## src/rtl/panel_key_event_ctrl.sv

```systemverilog
// Front-panel key debouncer, round-robin event arbiter and event FIFO on an Avalon-MM slave.
// Optional auto-repeat on held keys is built when PANEL_KEY_REPEAT_EN is defined.
module panel_key_event_ctrl #(
  parameter int NKEYS      = 13,
  parameter int TICK_DIV   = 50000,
  parameter int FIFO_DEPTH = 8
) (
  input  logic             csi_MCLK_clk,
  input  logic             rsi_MCLK_reset,
  input  logic [NKEYS-1:0] key_n,
  input  logic [1:0]       avs_ctrl_address,
  input  logic             avs_ctrl_read,
  output logic [31:0]      avs_ctrl_readdata,
  input  logic             avs_ctrl_write,
  input  logic [31:0]      avs_ctrl_writedata,
  output logic             ins_irq_irq
);

  localparam int AW = (FIFO_DEPTH > 1) ? $clog2(FIFO_DEPTH) : 1;
  localparam int PW = (TICK_DIV > 1) ? $clog2(TICK_DIV) : 1;

  logic [NKEYS-1:0] sync1, sync2, stable, pending, key_edge, rpt;
  logic [NKEYS-1:0] press_ev, rel_ev, flip, rpt_set, grant_vec, collision;
  logic [2:0]       hist [NKEYS];
  logic [PW-1:0]    presc;
  logic             tick;
  logic             enable, irq_en, overflow;
  logic [6:0]       mem [FIFO_DEPTH];
  logic [6:0]       head;
  logic [AW-1:0]    wr_ptr, rd_ptr;
  logic [5:0]       count;
  logic [4:0]       ptr, win;
  logic [5:0]       idx;
  logic             found, grant, pop, flush, full;
  logic [31:0]      edge_ext, rpt_ext, pend_ext, rd_mux;
  logic             unused;

  assign unused   = ^avs_ctrl_writedata[31:2];
  assign tick     = (presc == PW'(TICK_DIV - 1));
  assign pop      = avs_ctrl_read && (avs_ctrl_address == 2'd0) && (count != 6'd0);
  assign flush    = avs_ctrl_write && (avs_ctrl_address == 2'd3);
  assign full     = (count == 6'(FIFO_DEPTH));
  assign pend_ext = 32'(pending);
  assign edge_ext = 32'(key_edge);
  assign rpt_ext  = 32'(rpt);
  assign head     = mem[rd_ptr];
  assign flip     = press_ev | rel_ev;

  // The history window is the three stored samples plus the current synced level.
  always_comb begin
    press_ev = '0;
    rel_ev   = '0;
    for (int k = 0; k < NKEYS; k++) begin
      press_ev[k] = tick && ({hist[k], sync2[k]} == 4'b0000) && !stable[k];
      rel_ev[k]   = tick && ({hist[k], sync2[k]} == 4'b1111) && stable[k];
    end
  end

  always_comb begin
    found = 1'b0;
    win   = '0;
    idx   = '0;
    for (int i = 0; i < NKEYS; i++) begin
      idx = {1'b0, ptr} + 6'(i);
      if (idx >= 6'(NKEYS)) idx = idx - 6'(NKEYS);
      if (!found && pend_ext[idx[4:0]]) begin
        found = 1'b1;
        win   = idx[4:0];
      end
    end
  end

  assign grant = enable && found && (!full || pop) && !flush;

  always_comb begin
    grant_vec = '0;
    for (int k = 0; k < NKEYS; k++) grant_vec[k] = grant && (win == 5'(k));
  end

  // A flip that lands on an event still waiting (and not being granted now) loses the old one.
  assign collision = flip & pending & ~grant_vec;

`ifdef PANEL_KEY_REPEAT_EN
  logic [4:0]       hold [NKEYS];
  logic [NKEYS-1:0] rpt_req;

  always_comb begin
    rpt_req = '0;
    for (int k = 0; k < NKEYS; k++)
      rpt_req[k] = tick && stable[k] && !rel_ev[k] && (hold[k] == 5'd0);
  end

  assign rpt_set = rpt_req & (~pending | grant_vec);

  // Down-counter: 31 after the press tick gives the first repeat 32 ticks later, then every 8.
  always_ff @(posedge csi_MCLK_clk) begin
    if (rsi_MCLK_reset) begin
      for (int k = 0; k < NKEYS; k++) hold[k] <= '0;
    end else if (tick) begin
      for (int k = 0; k < NKEYS; k++) begin
        if (press_ev[k])                hold[k] <= 5'd31;
        else if (rel_ev[k] || !stable[k]) hold[k] <= 5'd0;
        else if (hold[k] == 5'd0)       hold[k] <= 5'd7;
        else                            hold[k] <= hold[k] - 5'd1;
      end
    end
  end
`else
  assign rpt_set = '0;
`endif

  always_ff @(posedge csi_MCLK_clk) begin
    if (rsi_MCLK_reset) begin
      sync1  <= '1;
      sync2  <= '1;
      stable <= '0;
      presc  <= '0;
      for (int k = 0; k < NKEYS; k++) hist[k] <= 3'b111;
    end else begin
      sync1 <= key_n;
      sync2 <= sync1;
      presc <= tick ? '0 : presc + PW'(1);
      if (tick) begin
        for (int k = 0; k < NKEYS; k++) hist[k] <= {hist[k][1:0], sync2[k]};
        stable <= (stable | press_ev) & ~rel_ev;
      end
    end
  end

  always_ff @(posedge csi_MCLK_clk) begin
    if (rsi_MCLK_reset) begin
      pending  <= '0;
      key_edge <= '0;
      rpt      <= '0;
      overflow <= 1'b0;
    end else if (flush) begin
      pending  <= '0;
      overflow <= 1'b0;
    end else begin
      overflow <= overflow | (|collision);
      for (int k = 0; k < NKEYS; k++) begin
        if (flip[k]) begin
          pending[k]  <= 1'b1;
          key_edge[k] <= press_ev[k];
          rpt[k]      <= 1'b0;
        end else if (rpt_set[k]) begin
          pending[k]  <= 1'b1;
          key_edge[k] <= 1'b1;
          rpt[k]      <= 1'b1;
        end else if (grant_vec[k]) begin
          pending[k]  <= 1'b0;
        end
      end
    end
  end

  always_ff @(posedge csi_MCLK_clk) begin
    if (grant) mem[wr_ptr] <= {rpt_ext[win], edge_ext[win], win};
  end

  always_ff @(posedge csi_MCLK_clk) begin
    if (rsi_MCLK_reset || flush) begin
      wr_ptr <= '0;
      rd_ptr <= '0;
      count  <= '0;
    end else begin
      if (grant) wr_ptr <= wr_ptr + AW'(1);
      if (pop)   rd_ptr <= rd_ptr + AW'(1);
      case ({grant, pop})
        2'b10:   count <= count + 6'd1;
        2'b01:   count <= count - 6'd1;
        default: count <= count;
      endcase
    end
  end

  always_ff @(posedge csi_MCLK_clk) begin
    if (rsi_MCLK_reset) ptr <= '0;
    else if (grant)     ptr <= (win == 5'(NKEYS - 1)) ? 5'd0 : win + 5'd1;
  end

  always_comb begin
    rd_mux = '0;
    case (avs_ctrl_address)
      2'd0: rd_mux = (count != 6'd0) ? {1'b1, overflow, 22'd0, head[6], 1'b0, head[5:0]}
                                     : {1'b0, overflow, 30'd0};
      2'd1: rd_mux = 32'(stable);
      2'd2: rd_mux = {30'd0, irq_en, enable};
      default: rd_mux = {26'd0, count};
    endcase
  end

  always_ff @(posedge csi_MCLK_clk) begin
    if (rsi_MCLK_reset) begin
      enable            <= 1'b0;
      irq_en            <= 1'b0;
      avs_ctrl_readdata <= '0;
      ins_irq_irq       <= 1'b0;
    end else begin
      if (avs_ctrl_write && (avs_ctrl_address == 2'd2)) begin
        enable <= avs_ctrl_writedata[0];
        irq_en <= avs_ctrl_writedata[1];
      end
      if (avs_ctrl_read) avs_ctrl_readdata <= rd_mux;
      ins_irq_irq <= irq_en && ((count != 6'd0) || overflow);
    end
  end

endmodule

```

## config.mk

```make
export PLATFORM = ihp-sg13g2
export DESIGN_NAME = panel_key_event_ctrl
export DESIGN_NICKNAME = d
export VERILOG_FILES = /design/src/rtl/panel_key_event_ctrl.sv
export SDC_FILE = /design/constraint.sdc
export NUM_CORES = 1
export LEC_CHECK = 0
export BUFFER_PORTS_ARGS = -buffer_cell sg13g2_buf_4
export CAP_MARGIN = 20
export CORE_ASPECT_RATIO = 0.5
export CORE_MARGIN = 20
export CORE_UTILIZATION = 27
export DETAILED_ROUTE_END_ITERATION = 10
export GPL_TIMING_DRIVEN = 0
export SYNTH_ARGS = -nofsm -noshare
export SYNTH_HDL_FRONTEND = slang
export SYNTH_SLANG_ARGS = --single-unit
export TNS_END_PERCENT = 100
```

## constraint.sdc

```tcl
create_clock -name csi_MCLK_clk -period 6.55 [get_ports csi_MCLK_clk]
set_clock_uncertainty 0.2 [all_clocks]
set_input_delay 1.31 -clock csi_MCLK_clk [delete_from_list [all_inputs] [get_ports csi_MCLK_clk]]
set_output_delay 1.31 -clock csi_MCLK_clk [all_outputs]
set_load 0.05 [all_outputs]
```

==> impl_metrics.env, run 1 <==
export IMPL_status="complete, but fails checks"
export IMPL_violations="max-fanout violations"
export IMPL_end_kind="flip-flop"
export IMPL_route_detailed_drc=0
export IMPL_crit_start="ptr[2]"
export IMPL_rr_startpoint="ptr[2]"
export IMPL_synth_ff_type="dfrbpq_1"
export IMPL_hold_class="flip-flop to flip-flop"
export IMPL_die_x_um=477
export IMPL_clk_latency_ns=0.29
export IMPL_synth_seq_cells=198
export IMPL_drt_wl_total_um=70000
export IMPL_layout_nets=2198
export IMPL_antenna_found_initial=0
export IMPL_power_density_nw_per_um2=214
export IMPL_grt_pass1_vias=14000
export IMPL_ir_worst_vdd_mv=6.06
export IMPL_top_usage_layer="Metal2"
export IMPL_synthToLayoutAreaGrowth_pct=20.2
export IMPL_ctsHoldBuffers=0
export IMPL_grt_total_usage=0.0727
export IMPL_netlist_area_um2=25800
export IMPL_grt_pass1_wl_um=104000
export IMPL_cts_setup_buffers=0
export IMPL_setup_viol=0
export IMPL_synth_cell_types=45
export IMPL_r2r_end="mem[6][5]"
export IMPL_yosys_top_cells_area="dfrbpq_1 38%, mux2_1 6.3%, a21oi_1 4.4%"
export IMPL_worstSetupStartpointType="flip-flop"
export IMPL_rows=57
export IMPL_synthCells=1720
export IMPL_synth_seq_area_share=0.376
export IMPL_start_util=0.274
export IMPL_clk_pin_slew_ns=0.02
export IMPL_worstPathRequired_ns=6.52
export IMPL_io_buffers=33
export IMPL_period_minus_slack_ns=5.03
export IMPL_post_route_util=0.330
export IMPL_hpwl_um=56000
export IMPL_numCtsBuffers=49
export IMPL_crit_fanout=8
export IMPL_drive_gt1_frac=0.106
export IMPL_finalCritPeriodShare=0.768
export IMPL_die_area_um2=124000
export IMPL_overflow=0
export IMPL_diodes=0
export IMPL_cts_resized=0
export IMPL_wl_per_cell_um=32.5
export IMPL_drv_fanout=1
export IMPL_synth_yosys_warnings=2
export IMPL_antenna_left=0
export IMPL_syn_area_per_cell_um2=15.0
export IMPL_nWellTaps=0
export IMPL_power_leakage_nw=4130
export IMPL_synth_top_cell_area_share=0.376
export IMPL_tritoncts="done"
export IMPL_place_gp_congestion=0.559
export IMPL_use_metal3=0.115
export IMPL_synth_top_area_cell="dfrbpq_1"
export IMPL_coreArea_um2=94100
export IMPL_maxCapViolations=0
export IMPL_htreeDepth=5
export IMPL_cts_root_buf="buf_16"
export IMPL_die_y_um=259
export IMPL_worst_r2r_setup_slack_ns=1.52
export IMPL_via_per_inst=6.63
export IMPL_max_freq_mhz=199
export IMPL_min_delay_start="sync1[10]"
export IMPL_hold_depth=1
export IMPL_num_vias=14300
export IMPL_use_metal4=0.0111
export IMPL_hold_viol=0
export IMPL_crit_type="flip-flop to flip-flop"
export IMPL_use_metal2=0.168
export IMPL_grt_max_degree=17
export IMPL_drtIter0Drc=1331
export IMPL_max_slew_margin=0.827
export IMPL_firstDrtPassIters=5
export IMPL_drv_slew=0
export IMPL_worstPathArrival_ns=5.00
export IMPL_io_pins=84
export IMPL_ff2ff_path_depth=26
export IMPL_worst_pin_slew_ns=0.433
export IMPL_cts_buffer_depth=3
export IMPL_setup_tns_ns=0
export IMPL_numClockSinks=198
export IMPL_worst_hold_path_endpoint="sync2[10]"
export IMPL_grt_setup_unrepaired="no"
-- per-stage QoR --
stage	power (mW)	std cells	hold slack (ns)	setup slack, ns	instance area (um2)
after global placement	4.89	1966	0.0684	2.65	27900
final	6.65	2151	0.0777	1.52	31100
after CTS	6.59	2151	0.0785	1.55	31100
after detailed placement	5.06	2096	0.0708	1.57	28800
after global routing	6.92	2151	0.0856	1.21	31100
after floorplan	4.04	1933	0.0622	3.29	27400
-- Yosys cell counts (3+ instances only) --
library cell  count
a221oi_1         44
nand4_1          37
a22oi_1          52
xnor2_1          17
inv_2             4
nand2_1         116
a21o_1           33
nand3_1          60
and2_1           37
buf_8            25
nor2_2            5
nand3b_1         12
buf_1           120
a21oi_2           3
nor3_2            7
nor4_1           20
a21oi_1         125
and3_1           13
nand2b_1         50
and4_1            5
or3_1            12
nand2_2           5
or4_1            12
inv_1            37
nor4_2            5
mux2_1           89
buf_16            7
mux4_1           16
nor2b_1          36
or2_1            85
nor2_1          153
xor2_1           14
nor3_1           54
buf_4            28
buf_2            51
o21ai_1         125
dfrbpq_1        198
-- worst max path at each step --
stage,endpoint,cells after the start
finish,mem[6][5],26
global route,mem[2][5],26
CTS,mem[2][5],26
detailed placement,mem[1][5],26
global placement,overflow,15
floorplan,overflow,15
-- final cells by class --
cell class	instances	area, um2
Inverter	43	259
Multi-Input combinational cell	1246	13200
Fill cell	6097	63100
Buffer	231	2650
Sequential cell	198	9700
Tie cell	215	1560
Timing Repair Buffer	163	1420
Clock buffer	49	2220
Clock inverter	6	32.7
-- sequential cells by signal, summed over array words and instances (netlist names), 3 cells and up, named ones only --
| signal | cells |
|---|---|
| mem | 40 |
| hist | 39 |
| presc | 16 |
| avs_ctrl_readdata | 15 |
| key_edge | 13 |
| pending | 13 |
| stable | 13 |
| sync1 | 13 |
| sync2 | 13 |
| count | 6 |
| ptr | 4 |
| rd_ptr | 3 |
| wr_ptr | 3 |
-- report_power, final --
group          total (mW)  switching (mW)  internal, mW
clock network        1.52           0.433          1.09
registers            1.65          0.0117          1.64
logic                3.48            2.05          1.43
total                6.65            2.49          4.16
-- worst max-delay path: stages, from the launching register on --
cell and delay [ns]:
dfrbpq_1 0.18, buf_8 0.07, buf_1 0.19, buf_16 0.13, buf_1 0.25, buf_16 0.15, buf_1 0.23, buf_8 0.15
buf_1 0.19, buf_4 0.17, buf_1 0.17, buf_4 0.17, buf_1 0.24, nor3_1 0.14, a21oi_2 0.15, nand3_1 0.13
buf_8 0.11, mux2_1 0.12, a221oi_1 0.33, and2_1 0.18, buf_8 0.08, buf_1 0.24, mux4_1 0.30, nand3_1 0.06
nand4_1 0.28, buf_8 0.16, mux2_1 0.11
-- cell usage in the layout (no fill, tap or decap), types with 60 or more instances in the layout --
cell type | netlist | routed
o21ai_1 | 125 | 125
a21oi_1 | 125 | 125
mux2_1 | 89 | 89
nand2_1 | 116 | 116
nand3_1 | 60 | 60
or2_1 | 85 | 85
dfrbpq_1 | 198 | 198
tiehi | 1 | 198
buf_4 | 28 | 61
buf_1 | 120 | 250
nor2_1 | 153 | 153
-- routing by layer --
layer	vias to the layer above	routed length, um	part of all wire
Metal1	6776	-	-
Metal2	6316	30700	0.44
Metal3	1003	29800	0.43
Metal4	175	7690	0.11
Metal5	-	1860	0.027
-- cells by family (layout without fill, tap and decap cells) --
| family | Yosys count | in the layout | synth area share |
|---|---|---|---|
| buffers and inverters | 274 | 492 | 0.113 |
| multiplexers | 105 | 105 | 0.0861 |
| AO/OA/AOI/OAI | 383 | 383 | 0.153 |
| AND/OR/NAND/NOR | 727 | 727 | 0.255 |
| XOR/XNOR | 31 | 31 | 0.0174 |
| flip-flops | 198 | 198 | 0.376 |
| other | 2 | 215 | 0.000562 |
Power figures use the tool's default switching activity.
==> run 2: changes to the inputs <==
- clock period: 6.55 -> 4.27 ns (I/O delays scaled with it)
==> impl_metrics.env, run 2 (same netlist as run 1, synthesis figures left out) <==
export IMPL_status="complete, but fails checks"
export IMPL_synthToLayoutAreaGrowth_pct=22.4
export IMPL_largest_reg_flops=40
export IMPL_route_detailed_drc=0
export IMPL_clk_pin_slew_ns=0.02
export IMPL_numClockSinks=198
export IMPL_cts_root_buf="buf_16"
export IMPL_die_y_um=259
export IMPL_crit_type="flip-flop to flip-flop"
export IMPL_setup_viol=0
export IMPL_drt_wl_total_um=70800
export IMPL_diodes=0
export IMPL_wl_metal2_um=31100
export IMPL_hpwl_um=56000
export IMPL_final_cell_area_um2=31600
export IMPL_wl_per_cell_um=32.3
export IMPL_max_stage_delay_ns=0.23
export IMPL_ir_worst_vdd_mv=10.3
export IMPL_numCtsBuffers=49
export IMPL_setup_tns_ns=0
export IMPL_overflow=0
export IMPL_hold_viol=0
export IMPL_power_leakage_nw=4100
export IMPL_drv_fanout=1
export IMPL_ctsHoldBuffers=0
export IMPL_worstSetupStartpointType="flip-flop"
export IMPL_io_pins=84
export IMPL_die_area_um2=124000
export IMPL_hold_class="flip-flop to flip-flop"
export IMPL_power_density_nw_per_um2=335
export IMPL_final_cell_mix="240 x buf_1, 198 x tiehi, 197 x dfrbpq_1"
export IMPL_die_x_um=477
export IMPL_tritoncts="done"
export IMPL_rows=57
export IMPL_firstDrtPassIters=5
export IMPL_coreArea_um2=94100
export IMPL_end_kind="flip-flop"
export IMPL_grt_max_degree=17
export IMPL_drv_slew=0
export IMPL_ff2ff_path_depth=32
export IMPL_postPlaceCellArea_um2=28800
export IMPL_reg_top3="mem: 40 flops, hist: 39 flops, presc: 16 flops"
export IMPL_grt_total_usage=0.0732
export IMPL_hold_depth=1
export IMPL_worstPathArrival_ns=4.11
export IMPL_num_vias=14600
export IMPL_nWellTaps=0
export IMPL_antenna_left=0
export IMPL_layout_commonest_cell="buf_1"
export IMPL_clk_latency_ns=0.29
export IMPL_violations="max-fanout violations"
export IMPL_maxCapViolations=0
export IMPL_finalCritPeriodShare=0.970
export IMPL_wl_metal3_um=30200
export IMPL_start_util=0.274
export IMPL_htreeDepth=5
export IMPL_worstPathRequired_ns=4.23
export IMPL_drtIter0Drc=1416
export IMPL_io_buffers=33
export IMPL_place_gp_congestion=0.559
export IMPL_worst_pin_slew_ns=0.448
export IMPL_period_minus_slack_ns=4.14
export IMPL_largest_register="mem"
export IMPL_crit_top_cell="buf_1"
export IMPL_drive_gt1_frac=0.130
export IMPL_antenna_found_initial=0
export IMPL_layout_nets=2237
export IMPL_max_freq_mhz=241
export IMPL_wl_metal4_um=7880
export IMPL_via_per_inst=6.65
export IMPL_max_slew_margin=0.821
export IMPL_slowest_stage="a221oi_1"
export IMPL_grt_pass1_vias=14100
export IMPL_grt_pass1_wl_um=105000
export IMPL_cts_buffer_depth=3
export IMPL_crit_fanout=8
run 2: cell types whose count changed in the layout (fill, tap and decap cells not counted), moves of 2 or more:
cell and change:
a21o_1 -2, a21o_2 +2, buf_1 -10, buf_2 +28
buf_4 +15, buf_8 +6, nor2_1 -2, nor2_2 +2
run 2: layout make-up:
cell class | count | area [um2]
clock inverter | 6 | 32.7
sequential | 198 | 9700
buffer | 230 | 2670
timing repair buffer | 203 | 1950
multi-input combinational | 1246 | 13200
tie | 215 | 1560
clock buffer | 49 | 2220
inverter | 43 | 259
fill | 6078 | 62500
run 2: worst paths after layout:
| check | startpoint | endpoint | slack, ns |
|---|---|---|---|
| hold / removal | sync1[10] | sync2[10] | 0.08 |
| setup reg to reg | ptr[1] | overflow | 0.13 |
| setup / recovery | ptr[1] | overflow | 0.13 |
| hold reg to reg | sync1[10] | sync2[10] | 0.08 |
run 2: report_power, final:
part           switching (mW)  internal, mW  total [mW]
registers              0.0179          2.51        2.53
logic                    3.24          2.49        5.73
clock network           0.663          1.67        2.33
run 2: critical path: cells and delay by family (launching register included):
kind / cells / cell delay, ns
and+or+nand+nor: 7 / 0.86
DFF: 1 / 0.19
AOI/OAI and AO/OA: 7 / 1.13
buffers and inverters: 18 / 1.63
run 2: through the flow:
step / power [mW] / worst slack (ns) / std cells / hold WS, ns / util
2_1_floorplan: 6.20 / 1.44 / 1933 / 0.0622 / -
3_5_place_dp: 7.76 / -0.712 / 2096 / 0.0708 / 0.306
6_report: 10.6 / 0.128 / 2190 / 0.0777 / 0.336
4_1_cts: 10.3 / 0.00839 / 2179 / 0.0785 / 0.333
5_1_grt: 11.0 / -0.0265 / 2190 / 0.0856 / 0.336
3_3_place_gp: 7.50 / 0.533 / 1966 / 0.0684 / 0.296
run 2: what timing repair did:
action,in CTS,in global routing
pin swaps,12,20
endpoints found under the setup margin,60,21
endpoints found under the hold margin,0,0
setup buffers,28,12
gates resized for setup,38,42
run 2: layer usage:
layer	track usage	part of all wire	vias to the layer above
Metal3	0.117	0.43	1032
Metal5	0.00193	0.021	-
Metal4	0.0114	0.11	184
Metal2	0.170	0.44	6503
Metal1	-	-	6849
==> run 3: changes to the inputs <==
- BUFFER_PORTS_ARGS: -buffer_cell sg13g2_buf_4 -> -buffer_cell sg13g2_buf_1
==> impl_metrics.env, run 3 (same netlist as run 1, synthesis figures left out) <==
export IMPL_status="complete, but fails checks"
export IMPL_violations="max-fanout violations"
export IMPL_via_per_inst=6.61
export IMPL_register_area_um2=9700
export IMPL_wl_metal3_um=29800
export IMPL_io_buffers=33
export IMPL_place_gp_congestion=0.578
export IMPL_power_leakage_nw=4110
export IMPL_die_x_um=477
export IMPL_hold_ws_ns=0.0766
export IMPL_ctsHoldBuffers=0
export IMPL_hold_class="flip-flop to flip-flop"
export IMPL_multiInputGateArea_um2=13200
export IMPL_reg_top3="mem: 40 flops, hist: 39 flops, presc: 16 flops"
export IMPL_grt_total_usage=0.0726
export IMPL_drv_slew=0
export IMPL_maxCapViolations=0
export IMPL_tritoncts="done"
export IMPL_power_density_nw_per_um2=339
export IMPL_setup_viol=0
export IMPL_numClockSinks=198
export IMPL_largest_reg_flops=40
export IMPL_drv_fanout=1
export IMPL_end_kind="flip-flop"
export IMPL_cts_buffer_depth=3
export IMPL_clk_pin_slew_ns=0.02
export IMPL_max_slew_margin=0.822
export IMPL_io_pins=84
export IMPL_crit_fanout=8
export IMPL_drt_wl_total_um=70600
export IMPL_antenna_found_initial=0
export IMPL_layout_nets=2219
export IMPL_die_y_um=259
export IMPL_htreeDepth=5
export IMPL_nWellTaps=0
export IMPL_ir_worst_vdd_mv=26.9
export IMPL_synthToLayoutAreaGrowth_pct=20.9
export IMPL_numCtsBuffers=49
export IMPL_diodes=0
export IMPL_cts_root_buf="buf_16"
export IMPL_firstDrtPassIters=5
export IMPL_worstSetupStartpointType="flip-flop"
export IMPL_die_area_um2=124000
export IMPL_hpwl_um=56000
export IMPL_grt_pass1_vias=14000
export IMPL_largest_register="mem"
export IMPL_fillers=6152
export IMPL_period_minus_slack_ns=4.14
export IMPL_wl_metal4_um=8050
export IMPL_worstPathArrival_ns=4.11
export IMPL_num_vias=14400
export IMPL_max_freq_mhz=242
export IMPL_antenna_left=0
export IMPL_grt_pass1_wl_um=104000
export IMPL_coreArea_um2=94100
export IMPL_drtIter0Drc=1238
export IMPL_setup_tns_ns=0
export IMPL_finalCritPeriodShare=0.968
export IMPL_route_detailed_drc=0
export IMPL_drive_gt1_frac=0.115
export IMPL_clk_latency_ns=0.30
export IMPL_wl_per_cell_um=32.5
export IMPL_grt_max_degree=17
export IMPL_worstPathRequired_ns=4.24
export IMPL_crit_type="flip-flop to flip-flop"
export IMPL_layout_commonest_cell="buf_1"
export IMPL_highest_layer="Metal5"
export IMPL_grt_setup_unrepaired="no"
export IMPL_overflow=0
export IMPL_final_cell_mix="256 x buf_1, 198 x tiehi, 197 x dfrbpq_1"
export IMPL_wl_metal2_um=31000
export IMPL_start_util=0.274
export IMPL_hold_viol=0
export IMPL_rows=57
export IMPL_worst_pin_slew_ns=0.447
-- run 3: final cells by class --
class | instances | share of cell area
plain buffers | 231 | 0.0848
clock inverters | 6 | 0.00105
flip-flops and latches | 198 | 0.311
repair buffers | 184 | 0.0504
tie cells | 215 | 0.0500
clock buffers | 49 | 0.0712
inverters | 43 | 0.00831
multi-input cells | 1246 | 0.424
-- run 3: worst paths after layout --
check	start	endpoint	slack (ns)	cells past startpoint
setup reg to reg	ptr[2]	mem[7][5]	0.13	26
setup / recovery	ptr[2]	mem[7][5]	0.13	26
hold / removal	sync1[0]	sync2[0]	0.08	1
hold reg to reg	sync1[0]	sync2[0]	0.08	1
-- run 3: routing by layer --
| metal | vias to the layer above | track usage |
|---|---|---|
| Metal1 | 6823 | - |
| Metal2 | 6379 | 0.168 |
| Metal3 | 980 | 0.114 |
| Metal4 | 169 | 0.0127 |
| Metal5 | - | 0.00294 |
-- run 3: report_power, final --
group | switching [mW] | internal (mW) | total (mW)
clock network | 0.669 | 1.67 | 2.34
registers | 0.0186 | 2.51 | 2.53
logic | 3.28 | 2.43 | 5.71
total | 3.97 | 6.61 | 10.6
-- run 3: critical path: stages, from the launching register on --
cell and delay [ns]:
dfrbpq_1 0.19, buf_8 0.08, buf_4 0.11, buf_8 0.08, buf_2 0.15, buf_8 0.11
buf_4 0.13, buf_2 0.11, buf_2 0.14, a221oi_1 0.11, a221oi_1 0.30, or3_1 0.21
nand2_2 0.12, nor4_2 0.21, nand4_1 0.18, buf_4 0.12, nor4_2 0.13, a221oi_1 0.06
buf_2 0.12, and2_1 0.09, buf_8 0.08, buf_2 0.14, mux4_1 0.21, nand2_1 0.04
nand4_1 0.28, buf_8 0.17, mux2_1 0.12
-- run 3: timing repair --
action                     in CTS  in global routing
pin swaps                      10                 16
setup endpoints to repair      66                 19
resized for setup              42                 32
setup buffers                  11                 10
hold endpoints to repair        0                  0
-- run 3: stage by stage --
stage / worst slack [ns] / instances / instance area, um2 / total power [mW] / utilization
floorplan: 1.44 / 1933 / 27400 / 6.20 / -
global placement: 0.532 / 1966 / 27600 / 7.49 / 0.293
detailed placement: -0.839 / 2096 / 28600 / 7.74 / 0.303
CTS: 0.00143 / 2162 / 31000 / 10.2 / 0.329
global route: 0.000547 / 2172 / 31200 / 10.9 / 0.332
finish: 0.135 / 2172 / 31200 / 10.6 / 0.332
